--- src/rtl/pc_sequencer_pkg.sv ---
// Shared definitions for the fetch PC sequencer.
//   state_e        : sequencer FSM states (boot hold, running, pending redirect)
//   WordShift      : word-offset to byte-offset shift amount
//   DefaultResetPc : default fetch address after reset
package pc_sequencer_pkg;

  typedef enum logic [1:0] {
    StBoot = 2'd0,
    StRun  = 2'd1,
    StPend = 2'd2
  } state_e;

  localparam int unsigned WordShift      = 2;
  localparam logic [31:0] DefaultResetPc = 32'h0000_0000;

endpackage

--- src/rtl/pc_sequencer_branch_target_calc.sv ---
// Combinational branch target: sign-extend the 16-bit word offset, convert it to a
// byte offset and add it to PC+4 (modulo 2^32). Also usable directly by the ID stage.
//   pc4_i    : PC+4 of the branch instruction
//   imm_i    : raw 16-bit branch offset in words
//   target_o : branch target address
module pc_sequencer_branch_target_calc
  import pc_sequencer_pkg::*;
(
  input  logic [31:0] pc4_i,
  input  logic [15:0] imm_i,
  output logic [31:0] target_o
);

  logic [31:0] offset;

  always_comb begin
    offset   = {{16{imm_i[15]}}, imm_i} << WordShift;
    target_o = pc4_i + offset;
  end

endmodule

--- src/rtl/pc_sequencer.sv ---
// Fetch PC register and next-PC selection: sequential fetch, taken branch, j/jal or jr.
// A redirect seen while stalled is parked in pend_tgt and applied when the stall lifts.
//   clk, reset             : clock and asynchronous active-high reset
//   stall                  : freeze PC and IF/ID
//   br_valid/br_taken      : conditional branch resolved in ID and its outcome
//   br_pc4, br_imm         : PC+4 of the ID instruction and raw branch word offset
//   jmp_valid, jmp_index   : j/jal in ID and its 26-bit index
//   jr_valid, jr_target    : jr in ID and its register-sourced target
//   pc, pc_plus4           : registered fetch address and its successor
//   flush_ifid             : combinational; squash IF/ID at this edge
//   misaligned             : sticky; a selected jr had a nonzero low address pair
//   redirect_cnt           : count of accepted redirects (wraps)
module pc_sequencer
  import pc_sequencer_pkg::*;
#(
  parameter logic [31:0] RESET_PC = DefaultResetPc,
  parameter int unsigned CNT_W    = 16
) (
  input  logic             clk,
  input  logic             reset,
  input  logic             stall,
  input  logic             br_valid,
  input  logic             br_taken,
  input  logic [31:0]      br_pc4,
  input  logic [15:0]      br_imm,
  input  logic             jmp_valid,
  input  logic [25:0]      jmp_index,
  input  logic             jr_valid,
  input  logic [31:0]      jr_target,
  output logic [31:0]      pc,
  output logic [31:0]      pc_plus4,
  output logic             flush_ifid,
  output logic             misaligned,
  output logic [CNT_W-1:0] redirect_cnt
);

  state_e           state_q, state_d;
  logic [31:0]      pc_q, pc_d;
  logic [31:0]      pc_plus4_q;
  logic [31:0]      pend_tgt_q, pend_tgt_d;
  logic             misaligned_q, misaligned_d;
  logic [CNT_W-1:0] cnt_q, cnt_d;

  logic [31:0] br_tgt;
  logic [31:0] sel_tgt;
  logic        req;

  pc_sequencer_branch_target_calc u_br_calc (
    .pc4_i    (br_pc4),
    .imm_i    (br_imm),
    .target_o (br_tgt)
  );

  // Priority mux: jr > jmp > branch.
  always_comb begin
    req = jr_valid | jmp_valid | (br_valid & br_taken);
    if (jr_valid) begin
      sel_tgt = {jr_target[31:2], 2'b00};
    end else if (jmp_valid) begin
      sel_tgt = {br_pc4[31:28], jmp_index, 2'b00};
    end else begin
      sel_tgt = br_tgt;
    end
  end

  always_comb begin
    state_d      = state_q;
    pc_d         = pc_q;
    pend_tgt_d   = pend_tgt_q;
    misaligned_d = misaligned_q;
    cnt_d        = cnt_q;
    flush_ifid   = 1'b0;
    unique case (state_q)
      StBoot: begin
        state_d = StRun;
      end
      StRun: begin
        if (jr_valid && (jr_target[1:0] != 2'b00)) begin
          misaligned_d = 1'b1;
        end
        if (!stall) begin
          if (req) begin
            pc_d       = sel_tgt;
            flush_ifid = 1'b1;
            cnt_d      = cnt_q + CNT_W'(1);
          end else begin
            pc_d = pc_plus4_q;
          end
        end else if (req) begin
          pend_tgt_d = sel_tgt;
          state_d    = StPend;
        end
      end
      StPend: begin
        // Requests are ignored here: the stalled ID instruction re-asserts the same one.
        if (!stall) begin
          pc_d       = pend_tgt_q;
          flush_ifid = 1'b1;
          cnt_d      = cnt_q + CNT_W'(1);
          state_d    = StRun;
        end
      end
      default: begin
        state_d = StBoot;
      end
    endcase
  end

  always_ff @(posedge clk or posedge reset) begin
    if (reset) begin
      state_q      <= StBoot;
      pc_q         <= RESET_PC;
      pc_plus4_q   <= RESET_PC + 32'd4;
      pend_tgt_q   <= 32'h0;
      misaligned_q <= 1'b0;
      cnt_q        <= '0;
    end else begin
      state_q      <= state_d;
      pc_q         <= pc_d;
      pc_plus4_q   <= pc_d + 32'd4;
      pend_tgt_q   <= pend_tgt_d;
      misaligned_q <= misaligned_d;
      cnt_q        <= cnt_d;
    end
  end

  assign pc           = pc_q;
  assign pc_plus4     = pc_plus4_q;
  assign misaligned   = misaligned_q;
  assign redirect_cnt = cnt_q;

endmodule
--- config.mk ---
export PLATFORM = asap7
export DESIGN_NAME = pc_sequencer
export DESIGN_NICKNAME = d
export VERILOG_FILES = /design/src/rtl/pc_sequencer_pkg.sv /design/src/rtl/pc_sequencer_branch_target_calc.sv /design/src/rtl/pc_sequencer.sv
export SDC_FILE = /design/constraint.sdc
export NUM_CORES = 1
export LEC_CHECK = 0
export BUFFER_PORTS_ARGS = -buffer_cell BUFx2_ASAP7_75t_R
export CAP_MARGIN = 20
export CORE_AREA = 1.2 1.2 21 21.2
export CORNER = BC
export DETAILED_ROUTE_END_ITERATION = 12
export DIE_AREA = 0 0 22.2 22.4
export GPL_TIMING_DRIVEN = 0
export MAX_ROUTING_LAYER = M5
export PLACE_DENSITY = 0.65
export SETUP_SLACK_MARGIN = 40.0
export SLEW_MARGIN = 10
export SYNTH_ARGS = -nofsm -noshare
export SYNTH_HDL_FRONTEND = slang
export SYNTH_SLANG_ARGS = --single-unit
export TNS_END_PERCENT = 20
--- constraint.sdc ---
# times in ps, capacitances in fF
create_clock -name clk -period 395 [get_ports clk]
set_clock_uncertainty 5 [all_clocks]
set_input_delay 0 -clock clk [delete_from_list [all_inputs] [get_ports clk]]
set_output_delay 0 -clock clk [all_outputs]
set_load 0.5 [all_outputs]
==> results of run 1 <==
## registers in the layout, summed over array words and instances (netlist names)
name / cells
pc: 30
state_q: 2
pc_plus4: 32
misaligned: 1
pend_tgt_q: 32
redirect_cnt: 16
## worst register-to-register path: stages, from the launching register on
cell                     delay [ps]
DFFASRHQNx1_ASAP7_75t_R          49
BUFx3_ASAP7_75t_R                19
OR3x1_ASAP7_75t_R                22
BUFx6f_ASAP7_75t_R               16
AO31x2_ASAP7_75t_R               17
OR5x1_ASAP7_75t_R                34
AND2x4_ASAP7_75t_R               17
OA211x2_ASAP7_75t_R              32
AND3x4_ASAP7_75t_R               24
AND3x4_ASAP7_75t_R               18
AND3x4_ASAP7_75t_R               18
AND3x4_ASAP7_75t_R               24
BUFx12f_ASAP7_75t_R              17
NAND2x2_ASAP7_75t_R              12
XNOR2x2_ASAP7_75t_R              22
## placed cells by master (no fill, tap or decap), types with 10 or more instances in the layout
cell and instances:
OR3x1_ASAP7_75t_R 32, BUFx2_ASAP7_75t_R 460, BUFx3_ASAP7_75t_R 30, NAND2x1_ASAP7_75t_R 55
OR4x1_ASAP7_75t_R 24, AO32x1_ASAP7_75t_R 11, OR2x2_ASAP7_75t_R 18, AND4x1_ASAP7_75t_R 30
AOI21x1_ASAP7_75t_R 32, AND2x2_ASAP7_75t_R 52, MAJx2_ASAP7_75t_R 12, OA211x2_ASAP7_75t_R 31
XOR2x2_ASAP7_75t_R 36, AO21x1_ASAP7_75t_R 79, OA21x2_ASAP7_75t_R 53, AND3x1_ASAP7_75t_R 34
DFFASRHQNx1_ASAP7_75t_R 113, OAI21x1_ASAP7_75t_R 28, INVx1_ASAP7_75t_R 122, NOR2x1_ASAP7_75t_R 35
OA222x2_ASAP7_75t_R 10, TIEHIx1_ASAP7_75t_R 113, OAI22x1_ASAP7_75t_R 11, XNOR2x2_ASAP7_75t_R 34
OA22x2_ASAP7_75t_R 11, BUFx10_ASAP7_75t_R 16
## cell families (layout without fill, tap and decap cells)
family	after synthesis	in the layout	share of synthesized area
other	1	113	0.0003243
flip-flops	113	113	0.3176
adder cells (fa/ha/maj)	13	13	0.01319
AND/OR/NAND/NOR	315	315	0.2214
XOR/XNOR	72	72	0.08584
AO/OA/AOI/OAI	315	315	0.2821
buffers and inverters	192	654	0.07957
## synthesized netlist by cell type (6+ instances only)
library cell             instances  area share
AO22x1_ASAP7_75t_R               6      0.0058
AND2x2_ASAP7_75t_R              53       0.034
AOI211x1_ASAP7_75t_R             9       0.012
NAND2x1_ASAP7_75t_R             57       0.037
AO221x1_ASAP7_75t_R              8      0.0086
OAI22x1_ASAP7_75t_R             11       0.012
OR3x1_ASAP7_75t_R               37       0.024
OA21x2_ASAP7_75t_R              53       0.040
AND4x1_ASAP7_75t_R              31       0.023
AOI21x1_ASAP7_75t_R             32       0.028
AO21x1_ASAP7_75t_R              79       0.051
MAJx2_ASAP7_75t_R               12       0.012
AND3x1_ASAP7_75t_R              35       0.023
OA211x2_ASAP7_75t_R             31       0.027
BUFx2_ASAP7_75t_R               60       0.032
INVx1_ASAP7_75t_R              124       0.040
OR2x2_ASAP7_75t_R               18       0.012
AOI22x1_ASAP7_75t_R              6      0.0065
NOR2x1_ASAP7_75t_R              35       0.023
OA22x2_ASAP7_75t_R              11       0.012
XNOR2x2_ASAP7_75t_R             34       0.040
OA222x2_ASAP7_75t_R             10       0.013
OAI21x1_ASAP7_75t_R             28       0.024
DFFASRHQNx1_ASAP7_75t_R        113        0.32
OA31x2_ASAP7_75t_R               6      0.0097
AO32x1_ASAP7_75t_R              11      0.0095
OR4x1_ASAP7_75t_R               24       0.018
XOR2x2_ASAP7_75t_R              36       0.043
## where the power goes
part | leakage, nW | switching (mW) | total [mW] | internal, mW
Clock | 4.75 | 0.193 | 0.527 | 0.334
Combinational | 86.2 | 0.579 | 1.30 | 0.718
Sequential | 13.1 | 0.142 | 0.843 | 0.701
Total | 104 | 0.914 | 2.67 | 1.75
## final timing paths
kind / to / cells after the start
min in group asynchronous: redirect_cnt[9] / 7
hold reg to reg: pend_tgt_q[9] / 1
setup / recovery: pc_plus4[27] / 14
hold / removal: pend_tgt_q[23] / 7
setup reg to reg: pc_plus4[27] / 14
max in group asynchronous: pend_tgt_q[31] / 9
## layout make-up
class	count	area, um^2	share of cell area
multi-input cells	715	81.53	0.4477
flip-flops and latches	113	42.84	0.2352
repair buffers	430	32.35	0.1776
inverters	125	5.555	0.03050
plain buffers	67	5.409	0.02970
tie cells	113	4.943	0.02714
clock buffers	25	4.680	0.02570
well taps	146	4.257	0.02338
clock inverters	7	0.5540	0.003042
## per-layer routing
layer	track usage	share of wire
M3	0.2025	0.50
M7	-	0
M4	0.02268	0.097
M6	-	0
M2	0.2186	0.36
M5	0.02780	0.036
## repair_timing
item                       in CTS  in global routing
pin swaps                      13                  1
setup buffers                  22                  5
gates resized for setup        16                  1
hold buffers                  217                  1
setup endpoints to repair      20                 16
hold endpoints to repair      159                  1
==> results by stage, run 1 <==
Yosys:
- The combined area of all synthesized cells is 134.9 um^2.
- The number of different library cells in the post-synthesis netlist is 48.
- The portion of the post-synthesis area used by sequential elements is 0.3176.
- Synthesis handed over a netlist of 1021 instances.
- The top flip-flop cell by instance count after synthesis is DFFASRHQNx1_ASAP7_75t_R.
- In the synthesized netlist the async set-or-reset flop fraction comes to 1.000.
- After synthesis, the mean cell area works out to 0.1321 um^2.
- The count of synthesis-stage warnings from yosys is 1.
- Synthesis inferred 113 register bits.

Timing:
- Measured against its own limit, the worst slew margin works out to 0.6936.
- Setup repair after global routing could not meet its margin everywhere.
- The number of hold-slack violations in the final timing report was 0.
- At the pin with the least slew margin, the transition time is 98.06 ps.
- The final worst-path cycle share is 0.9184.
- Setup violations remaining at the end of the flow were counted as 0.
- The number of slew-limit violations in the final report is 0.
- Final hold analysis gives a worst-case slack of 3.099 ps.
- The post-layout minimum cycle time is 362.8 ps.
- Once routing completed, OpenROAD measured the worst setup slack at 32.25 ps.
- Based on the critical path, the design can be clocked at up to 2.757 GHz.
- The final setup TNS is 0 ps.

Floorplan:
- In this run the standard cell core region covers 388.5 um^2.
- The top-level port count is 195.
- The die boundary height is 22.40 um.
- The floorplan step defined a die boundary enclosing 497.3 um^2.
- The initialized floorplan defines 73 standard-cell rows.
- The die is 22.20 um wide.
- The initial cell density of the core is 0.3472.

GRT:
- Entering global routing, the biggest net connects 53 pins.
- The first global-routing pass estimated 6089 um of wire.
- Across every metal layer, demand over resource in global routing totals 0.1263.
- The number of global-route vias before repair was 11.27k.
- The aggregate global routing overflow is 0.

Detailed routing:
- Before antenna repair, the detailed router went through 4 iterations.
- In the routed design, unresolved DRC markers number 0.
- The per-cell routed wire length is 2.312 um.
- The number of vias in the routed layout is 12.14k.
- The average via count per standard cell is 6.972.
- After detailed routing, the wire length on M2 is 1463 um.
- The count of nets left with antenna violations once routing finished came out at 0.
- After detailed routing, the M3 layer carries 2025 um of wire.
- Wires add up to 4026 um.
- The violation count after the first detailed-route iteration is 293.
- The routed design uses 390 um of M4 wire.

Placed design:
- The placer's final routability congestion estimate is 0.6498.
- The placed instances occupy a cell area of 158.0 um^2.
- Input and output buffers added on the ports amount to 183.
- Once detailed placement completed, the half-perimeter wirelength came to 3123 um.
- The pre-CTS setup slack is -9.066 ps.
- Including well taps, the total number of placed cells is 1464.

Cells and area:
- Of the cells placed in the final design, the portion with a size suffix greater than 1 is 0.5160.
- Compared with the post-synthesis result, the final layout area differs by 35.04%.
- The post-route core utilization is 0.4688.
- The final non-filler cell area is 182.1 um^2.
- The number of inserted diodes is 0.
- For this run, the post-layout net count is 1696.
- The filler cells instantiated in the layout total 2028.
- For this run, the number of standard cells in the final layout without fillers is 1741.

Clock network:
- After clock tree synthesis, the clock-pin slew on the worst setup and hold paths is 11 ps.
- The clock network latency to the later pin of the worst-skew pair is 62 ps.
- The number of buffers added by the clock tree synthesis step is 17.
- The clock tree root driver cell is BUFx4_ASAP7_75t_R.
- The H-tree was split into 4 levels.
- The number of buffers on the longest clock path is 2.
- The tree built by TritonCTS fans out to 113 sinks.
- TritonCTS built the clock tree.

Worst setup path:
- STA classifies the critical path endpoint as a flop.
- For this run, the slowest stage of the critical path takes 49 ps.
- The reg-to-reg setup timing slack is 32 ps.
- The launch point of the worst path is state_q[1].
- The library cell appearing most often on the critical path is AND3x4_ASAP7_75t_R.
- The signal on the critical path passes through BUFx3 > OR3x1 > BUFx6f > AO31x2 > OR5x1 > AND2x4 > OA211x2 > AND3x4 > AND3x4 > AND3x4 > AND3x4 > BUFx12f > NAND2x2 > XNOR2x2.
- The biggest fanout along the worst timing path is 8.
- The type of element launching the critical path is a flop.
- The slowest stage of the critical path belongs to the cell DFFASRHQNx1_ASAP7_75t_R.
- In this run the critical register-to-register path is launched from state_q[1].
- The number of buffer and inverter stages on the critical path is 3.
- The data arrival at the endpoint of the critical path is 406 ps.
- The data required time of the critical path is 438 ps.
- The critical path in this run is classified as reg2reg.
- The gate family responsible for the most delay along the worst path is simple AND/OR/NAND/NOR gates.

Outcome:
- The run finished with clean final reports.

Job:
- Across the run, the number of max-cap violations was 0.

Pwr:
- The power density of the placed cells is 14650 nW/um^2.
- The static leakage power is 104.0 nW.
- The overall power consumption is 2.667 mW.
- Across the VDD grid, the largest voltage drop is 0.004339 V.

Hold path:
- The critical hold path startpoint is jmp_index[21].
- The tightest min-delay check is of the in2reg type.
Note: power is estimated with default switching activity, not from simulation.
==> run 2: changes to the inputs <==
Settings changed: PLACE_DENSITY 0.65 to 0.64.
Clock period 395 ps to 360 ps, I/O delays scaled along.
==> results by stage, run 2 (same netlist as run 1, synthesis figures left out) <==
Cells and area:
- The leading cell type in the layout, fill and taps excluded is BUFx2_ASAP7_75t_R.
- The fraction of final layout cells sized beyond drive strength 1 is 0.5206.
- The post-route core utilization is 0.4715.
- The area added between synthesis and finish is 35.82%.
- The number of inserted diodes is 0.
- The final non-filler cell area is 183.2 um^2.
- The net count of the finished layout is 1701.
- In the layout the commonest cells are BUFx2_ASAP7_75t_R, INVx1_ASAP7_75t_R, DFFASRHQNx1_ASAP7_75t_R, TIEHIx1_ASAP7_75t_R, AO21x1_ASAP7_75t_R.

Pwr:
- The design draws 2.973 mW.
- The share of total power dissipated in the clock network is 0.207.
- The static leakage power is 105.0 nW.
- The power density of the placed cells is 16230 nW/um^2.
- IR analysis of the VDD net gives a maximum drop of 0.004455 V.
- Cell internal power was estimated by the tool at 1.965 mW.
- For this design the total switching power over the nets is 1.007 mW.
- The register share of total power is 0.311.
- Of the total power, the share spent switching nets is 0.3388.
- Of the total power, combinational logic draws 0.482.

Timing:
- Setup repair after global routing could not meet its margin everywhere.
- The number of hold-slack violations in the final timing report came to 0.
- After layout, the worst setup slack is -3.277 ps.
- The final worst-path cycle share is 1.009.
- For the pin with the worst max-slew slack, the measured transition is 119.4 ps.
- Setup violations remaining at the end of the flow were counted as 1.
- For this run, the top clock speed supported by timing is 2.753 GHz.
- The number of slew-limit violations in the final report is 0.
- The post-layout minimum cycle time is 363.3 ps.
- Hold timing on the final database bottoms out at a slack of 2.865 ps.
- The worst pin sits at a relative slew slack of 0.6269.

Floorplan:
- After floorplanning, the core was sized to cover 388.5 um^2.
- The floorplan has 73 rows.
- The total die area is 497.3 um^2.
- The top-level port count is 195.
- The horizontal die dimension is 22.20 um.
- The initial utilization of the core area, before any placement, comes to 0.3472.
- From bottom edge to top edge, the die measures 22.40 um.

Placed design:
- After detailed placement, the total cell area comes to 158.0 um^2.
- In this run the tool buffered the top-level ports with 183 buffer cells.
- The pre-CTS setup slack is -45.81 ps.
- The congestion estimate from routability-driven global placement came to 0.6444.
- Detailed placement finished with a half-perimeter wire length of 3121 um.

Detailed routing:
- The number of search-and-repair iterations in the first detailed-routing pass is 4.
- Detailed routing inserted a total of 12.25k vias.
- The count of nets left with antenna violations once routing finished came out at 0.
- Dividing the detail-routed wire length by the instance count gives 2.330 um.
- The violation count after the first detailed-route iteration is 254.
- Using the TritonRoute via totals, the vias-per-cell ratio works out to 7.015.
- For this run, design rule violations remaining after detail routing come to 0.
- Summed over all layers, the routed wires come to 4068 um.

Worst setup path:
- Of all nets on the critical path, the largest fanout is 8.
- The kind of capture point of the worst setup path is a flop.
- Walking the worst path, the cells encountered are INVx2 > OR4x2 > OR4x1 > AOI22x1 > AND4x2 > OA211x2 > AND3x4 > AND3x4 > AND3x4 > AND3x4 > BUFx12f > AND4x1 > OA21x2.
- The worst setup path is launched from a flop.
- In this design, the stage delay of the slowest critical-path cell is 50 ps.
- For the worst setup path, the data required time is 403 ps.
- Measured in cells, the most critical reg-to-reg path has a length of 13.
- Data on the critical path arrives at its endpoint at 406 ps.
- The library cell appearing most often on the critical path is AND3x4_ASAP7_75t_R.
- The critical path class is reg2reg.
- The critical path's slowest cell is DFFASRHQNx1_ASAP7_75t_R.

Clock network:
- The clock network latency to the later pin of the worst-skew pair is 63 ps.
- The deepest level of the CTS H-tree is 4.
- In this run, CTS created clock tree buffers numbering 17.
- The tree built by TritonCTS fans out to 113 sinks.
- The TritonCTS clock tree is done.
- The number of buffers on the longest clock path is 2.
- The clock tree root driver cell is BUFx4_ASAP7_75t_R.
- After clock tree synthesis, the clock-pin slew on the worst setup and hold paths is 11 ps.

GRT:
- For this run, the total global-route usage over all layers was measured as 0.1273.
- Entering global routing, the biggest net connects 49 pins.
- The number of global-route vias before repair came to 11.26k.
- For this run the aggregate overflow at the end of global routing stands at 0.
- The first global-routing pass estimated 6138 um of wire.

Job:
- The reported max-cap violation count is 0.

Outcome:
- The flow ran to the end, but the final reports show violations.
- The checks that failed: setup timing.

Hold path:
- The path class of the lowest-slack min-delay path is in2reg.
- The number of stages on the worst hold path is 7.
==> run 2: cell types whose count changed in the layout (fill, tap and decap cells not counted), moves of 2 or more <==
cell                previous run  this run
BUFx3_ASAP7_75t_R             30        34
AND4x1_ASAP7_75t_R            30        28
BUFx6f_ASAP7_75t_R             5         7
AND3x1_ASAP7_75t_R            34        32
AND4x2_ASAP7_75t_R             1         3
BUFx12_ASAP7_75t_R             2         5
==> run 2: area by class of cell <==
type | instances | area (um^2)
Buffer | 67 | 5.511
Clock buffer | 26 | 5.132
Clock inverter | 6 | 0.4520
Fill cell | 2074 | 205.3
Inverter | 125 | 5.570
Multi-Input combinational cell | 715 | 81.69
Sequential cell | 113 | 42.84
Tap cell | 146 | 4.257
Tie cell | 113 | 4.943
Timing Repair Buffer | 435 | 32.78
==> run 2: routing by layer <==
metal  up-vias  GRT usage  routed length [um]
M2        6747     0.2238                1530
M7           -          -                   0
M3         746     0.2020                2020
M1        4617          -                   -
M5           0    0.02580                 133
M6           0          -                   0
M4         138    0.02386                 383
==> run 2: worst max-delay path, delay by kind of cell (launching register included) <==
kind | cells | cell delay [ps]
compound gates | 3 | 54
simple gates | 8 | 205
flops | 1 | 50
buf+inv | 2 | 29
==> run 2: through the flow <==
step                      std cells  setup TNS (ps)
after floorplan                1133          -120.3
after global placement         1462          -550.0
after detailed placement       1464          -525.3
after CTS                      1742         -0.8379
after global routing           1746          -42.49
final                          1746          -3.277
==> run 2: power groups by stage <==
stage	Sequential [mW]	Combinational, mW	Clock, mW
after global placement	0.939	1.23	0
after detailed placement	0.935	1.24	0
after global routing	0.936	1.50	0.633
after CTS	0.924	1.42	0.618
final	0.925	1.43	0.614
after floorplan	0.910	0.927	0
==> run 2: timing repair <==
item                                   CTS  global route
setup buffers                           28             3
setup endpoints to repair               26            23
endpoints found under the hold margin  204             1
resized for setup                       20             7
gates cloned                             0             0
hold buffers                           218             1
pin swaps                               22            10
==> run 2: final timing paths <==
check                              start        endpoint  slack (ps)
setup / recovery              state_q[1]    pc_plus4[26]          -3
hold / removal             jmp_index[22]  pend_tgt_q[24]           3
setup reg to reg              state_q[1]    pc_plus4[26]          -3
hold reg to reg            pend_tgt_q[9]   pend_tgt_q[9]          34
max in group asynchronous          reset          pc[19]         280
min in group asynchronous          reset          pc[15]          11
==> run 3: changes to the inputs <==
Clock period 360 ps to 440 ps, I/O delays scaled along.
==> results by stage, run 3 (same netlist as run 1, synthesis figures left out) <==
Cells and area:
- The fraction of final layout cells sized beyond drive strength 1 is 0.5092.
- The repair_antennas step left the layout with diodes totalling 0.
- Relative to the synthesized area, the layout overhead comes to 33.89%.
- The leading cell type in the layout, fill and taps excluded is BUFx2_ASAP7_75t_R.
- In the layout the commonest cells are BUFx2_ASAP7_75t_R, INVx1_ASAP7_75t_R, DFFASRHQNx1_ASAP7_75t_R, TIEHIx1_ASAP7_75t_R, AO21x1_ASAP7_75t_R.
- The final layout contains 1682 nets.
- The post-layout instance count excluding filler cells is 1725.
- The number of filler cells placed in the layout is 2038.

Clock network:
- The H-tree was split into 4 levels.
- Clock latency on the worst-skew pair, taken at its later pin, is 62 ps.
- The CTS sink count is 113.
- The clock slew seen by the registers of the worst setup and hold paths is 11 ps.
- The TritonCTS clock tree is done.
- The clock tree root driver cell is BUFx4_ASAP7_75t_R.
- Counting along the longest clock path gives a buffer depth of 2.
- The number of clock buffers added by TritonCTS is 17.

Detailed routing:
- The DRC violation count after routing is 0.
- The routed layout has 12.18k vias.
- The first detailed-routing pass took 4 iterations.
- The count of nets left with antenna violations after detail routing is 0.
- For this block, the routed nets add up to 4021 um of wire.
- The violation count after the first detailed-route iteration is 257.
- After detailed routing, the average wire length per cell comes to 2.331 um.
- The average via count per standard cell is 7.062.

Worst setup path:
- The number of buffers and inverters on the critical path is 2.
- The data arrival at the endpoint of the critical path is 437 ps.
- The gate family responsible for the most delay along the worst path is simple AND/OR/NAND/NOR gates.
- STA classifies the critical path startpoint as a flop.
- The critical path goes through BUFx6f > OR4x2 > OR4x1 > AOI22x1 > AND4x2 > OA211x2 > AND3x4 > AND3x4 > AND3x4 > AND3x4 > BUFx12f > AND4x1 > OA21x2.
- The biggest fanout along the worst timing path is 10.
- The data required time of the critical path is 482 ps.
- The critical path's slowest cell is DFFASRHQNx1_ASAP7_75t_R.
- The library cell appearing most often on the critical path is AND3x4_ASAP7_75t_R.
- By startpoint and endpoint, the worst setup path is classified as reg2reg.
- STA classifies the critical path endpoint as a flop.
- The largest single stage delay on the critical path is 42 ps.

Timing:
- The number of slew-limit violations in the final report came to 0.
- The worst hold slack across all endpoints is 2.382 ps.
- The peak clock frequency supported by timing is 2.534 GHz.
- The post-layout minimum cycle time is 394.6 ps.
- Dividing the final minimum period by the clock period gives 0.8968.
- The relative slew slack is 0.6476.
- Setup repair after global routing left no endpoint under its margin.
- Setup violations remaining at the end of the flow were counted as 0.
- The slew at the pin closest to its max-slew limit is 112.8 ps.
- The number of hold-slack violations in the final timing report came to 0.
- Adding up every negative setup slack in the final design gives 0 ps.

GRT:
- The largest net degree at the start of global routing is 51.
- The aggregate global routing overflow is 0.
- Across every metal layer, demand over resource in global routing totals 0.1249.
- The first-pass GRT wire length is 6048 um.
- The number of global-route vias before repair is 11.22k.

Floorplan:
- The total area inside the core boundary comes to 388.5 um^2.
- The total die area is 497.3 um^2.
- Pin placement for this block handled 195 I/O pins.
- The initial utilization of the core area, before any placement, comes to 0.3472.
- The floorplan step set the die height to 22.40 um.
- From left edge to right edge, the die measures 22.20 um.
- Row generation in the floorplan step produced 73 rows.

Placed design:
- The placer's final routability congestion estimate is 0.6496.
- The number of cells after detailed placement is 1464.
- In this run the tool buffered the top-level ports with 183 buffer cells.
- Once detailed placement completed, the half-perimeter wirelength came to 3142 um.

Pwr:
- The static leakage power is 101.6 nW.
- The worst-case vdd ir drop is 0.003576 V.
- Power comes to 2.383 mW.
- Dividing total power by cell area gives a power density of 13200 nW/um^2.

Hold path:
- The path class of the lowest-slack min-delay path is in2reg.

Job:
- Max-cap violations in this run came to 0.

Outcome:
- The flow ran to the end, and the final reports show no timing, DRC or antenna violations.
==> run 3: cell types whose count changed in the layout (fill, tap and decap cells not counted), sizes merged <==
cell / delta
INV: -4
BUF: -17
==> run 3: timing repair <==
item | CTS | global route
setup endpoints to repair | 11 | 7
setup buffers | 2 | 5
pin swaps | 1 | 3
endpoints found under the hold margin | 169 | 1
gates resized for setup | 3 | 8
hold buffers | 223 | 1
==> run 3: worst paths after layout <==
check / start / end / slack [ps] / cells after the start
worst min register to register: redirect_cnt[15] / redirect_cnt[15] / 37 / 2
max in group asynchronous: reset / pc_plus4[2] / 345 / 8
worst min-delay path: jr_target[21] / pend_tgt_q[21] / 2 / 5
worst max register to register: state_q[0] / pc_plus4[26] / 45 / 13
worst max-delay path: state_q[0] / pc_plus4[26] / 45 / 13
min in group asynchronous: reset / redirect_cnt[8] / 10 / 8
==> run 3: through the flow <==
stage	worst slack, ps	util	cell area (um^2)
6_report	45.41	0.4648	180.6
2_1_floorplan	55.83	-	139.8
3_3_place_gp	25.09	0.4051	157.4
4_1_cts	38.92	0.4628	179.8
5_1_grt	39.80	0.4648	180.6
3_5_place_dp	24.26	0.4068	158.0
==> run 3: report_power, final <==
group | total (mW) | internal (mW) | switching, mW
logic | 1.15 | 0.628 | 0.518
clock network | 0.482 | 0.320 | 0.163
registers | 0.754 | 0.630 | 0.124
total | 2.38 | 1.58 | 0.805
==> run 3: layer usage <==
layer | up-vias | wire length, um | track usage
M2 | 6713 | 1496 | 0.2164
M3 | 746 | 2006 | 0.2013
M5 | 0 | 150 | 0.02756
M4 | 148 | 368 | 0.02049
M7 | - | 0 | -
M6 | 0 | 0 | -
M1 | 4575 | - | -
==> run 3: area by class of cell <==
cell class                      instances  area [um^2]  share of cell area
Sequential cell                       113        42.84              0.2372
Clock inverter                          2       0.1604           0.0008882
Timing Repair Buffer                  416        30.92              0.1713
Multi-Input combinational cell        715        81.44              0.4510
Clock buffer                           28        5.118             0.02834
Tie cell                              113        4.943             0.02737
Buffer                                 67        5.351             0.02963
Tap cell                              146        4.257             0.02358
Inverter                              125        5.540             0.03068
==> run 3: worst reg2reg max path: cells and delay by family, from the launching register on <==
| family | cells | stage delay [ps] |
|---|---|---|
| compound gates | 3 | 60 |
| buf+inv | 2 | 38 |
| flops | 1 | 42 |
| simple gates | 8 | 235 |
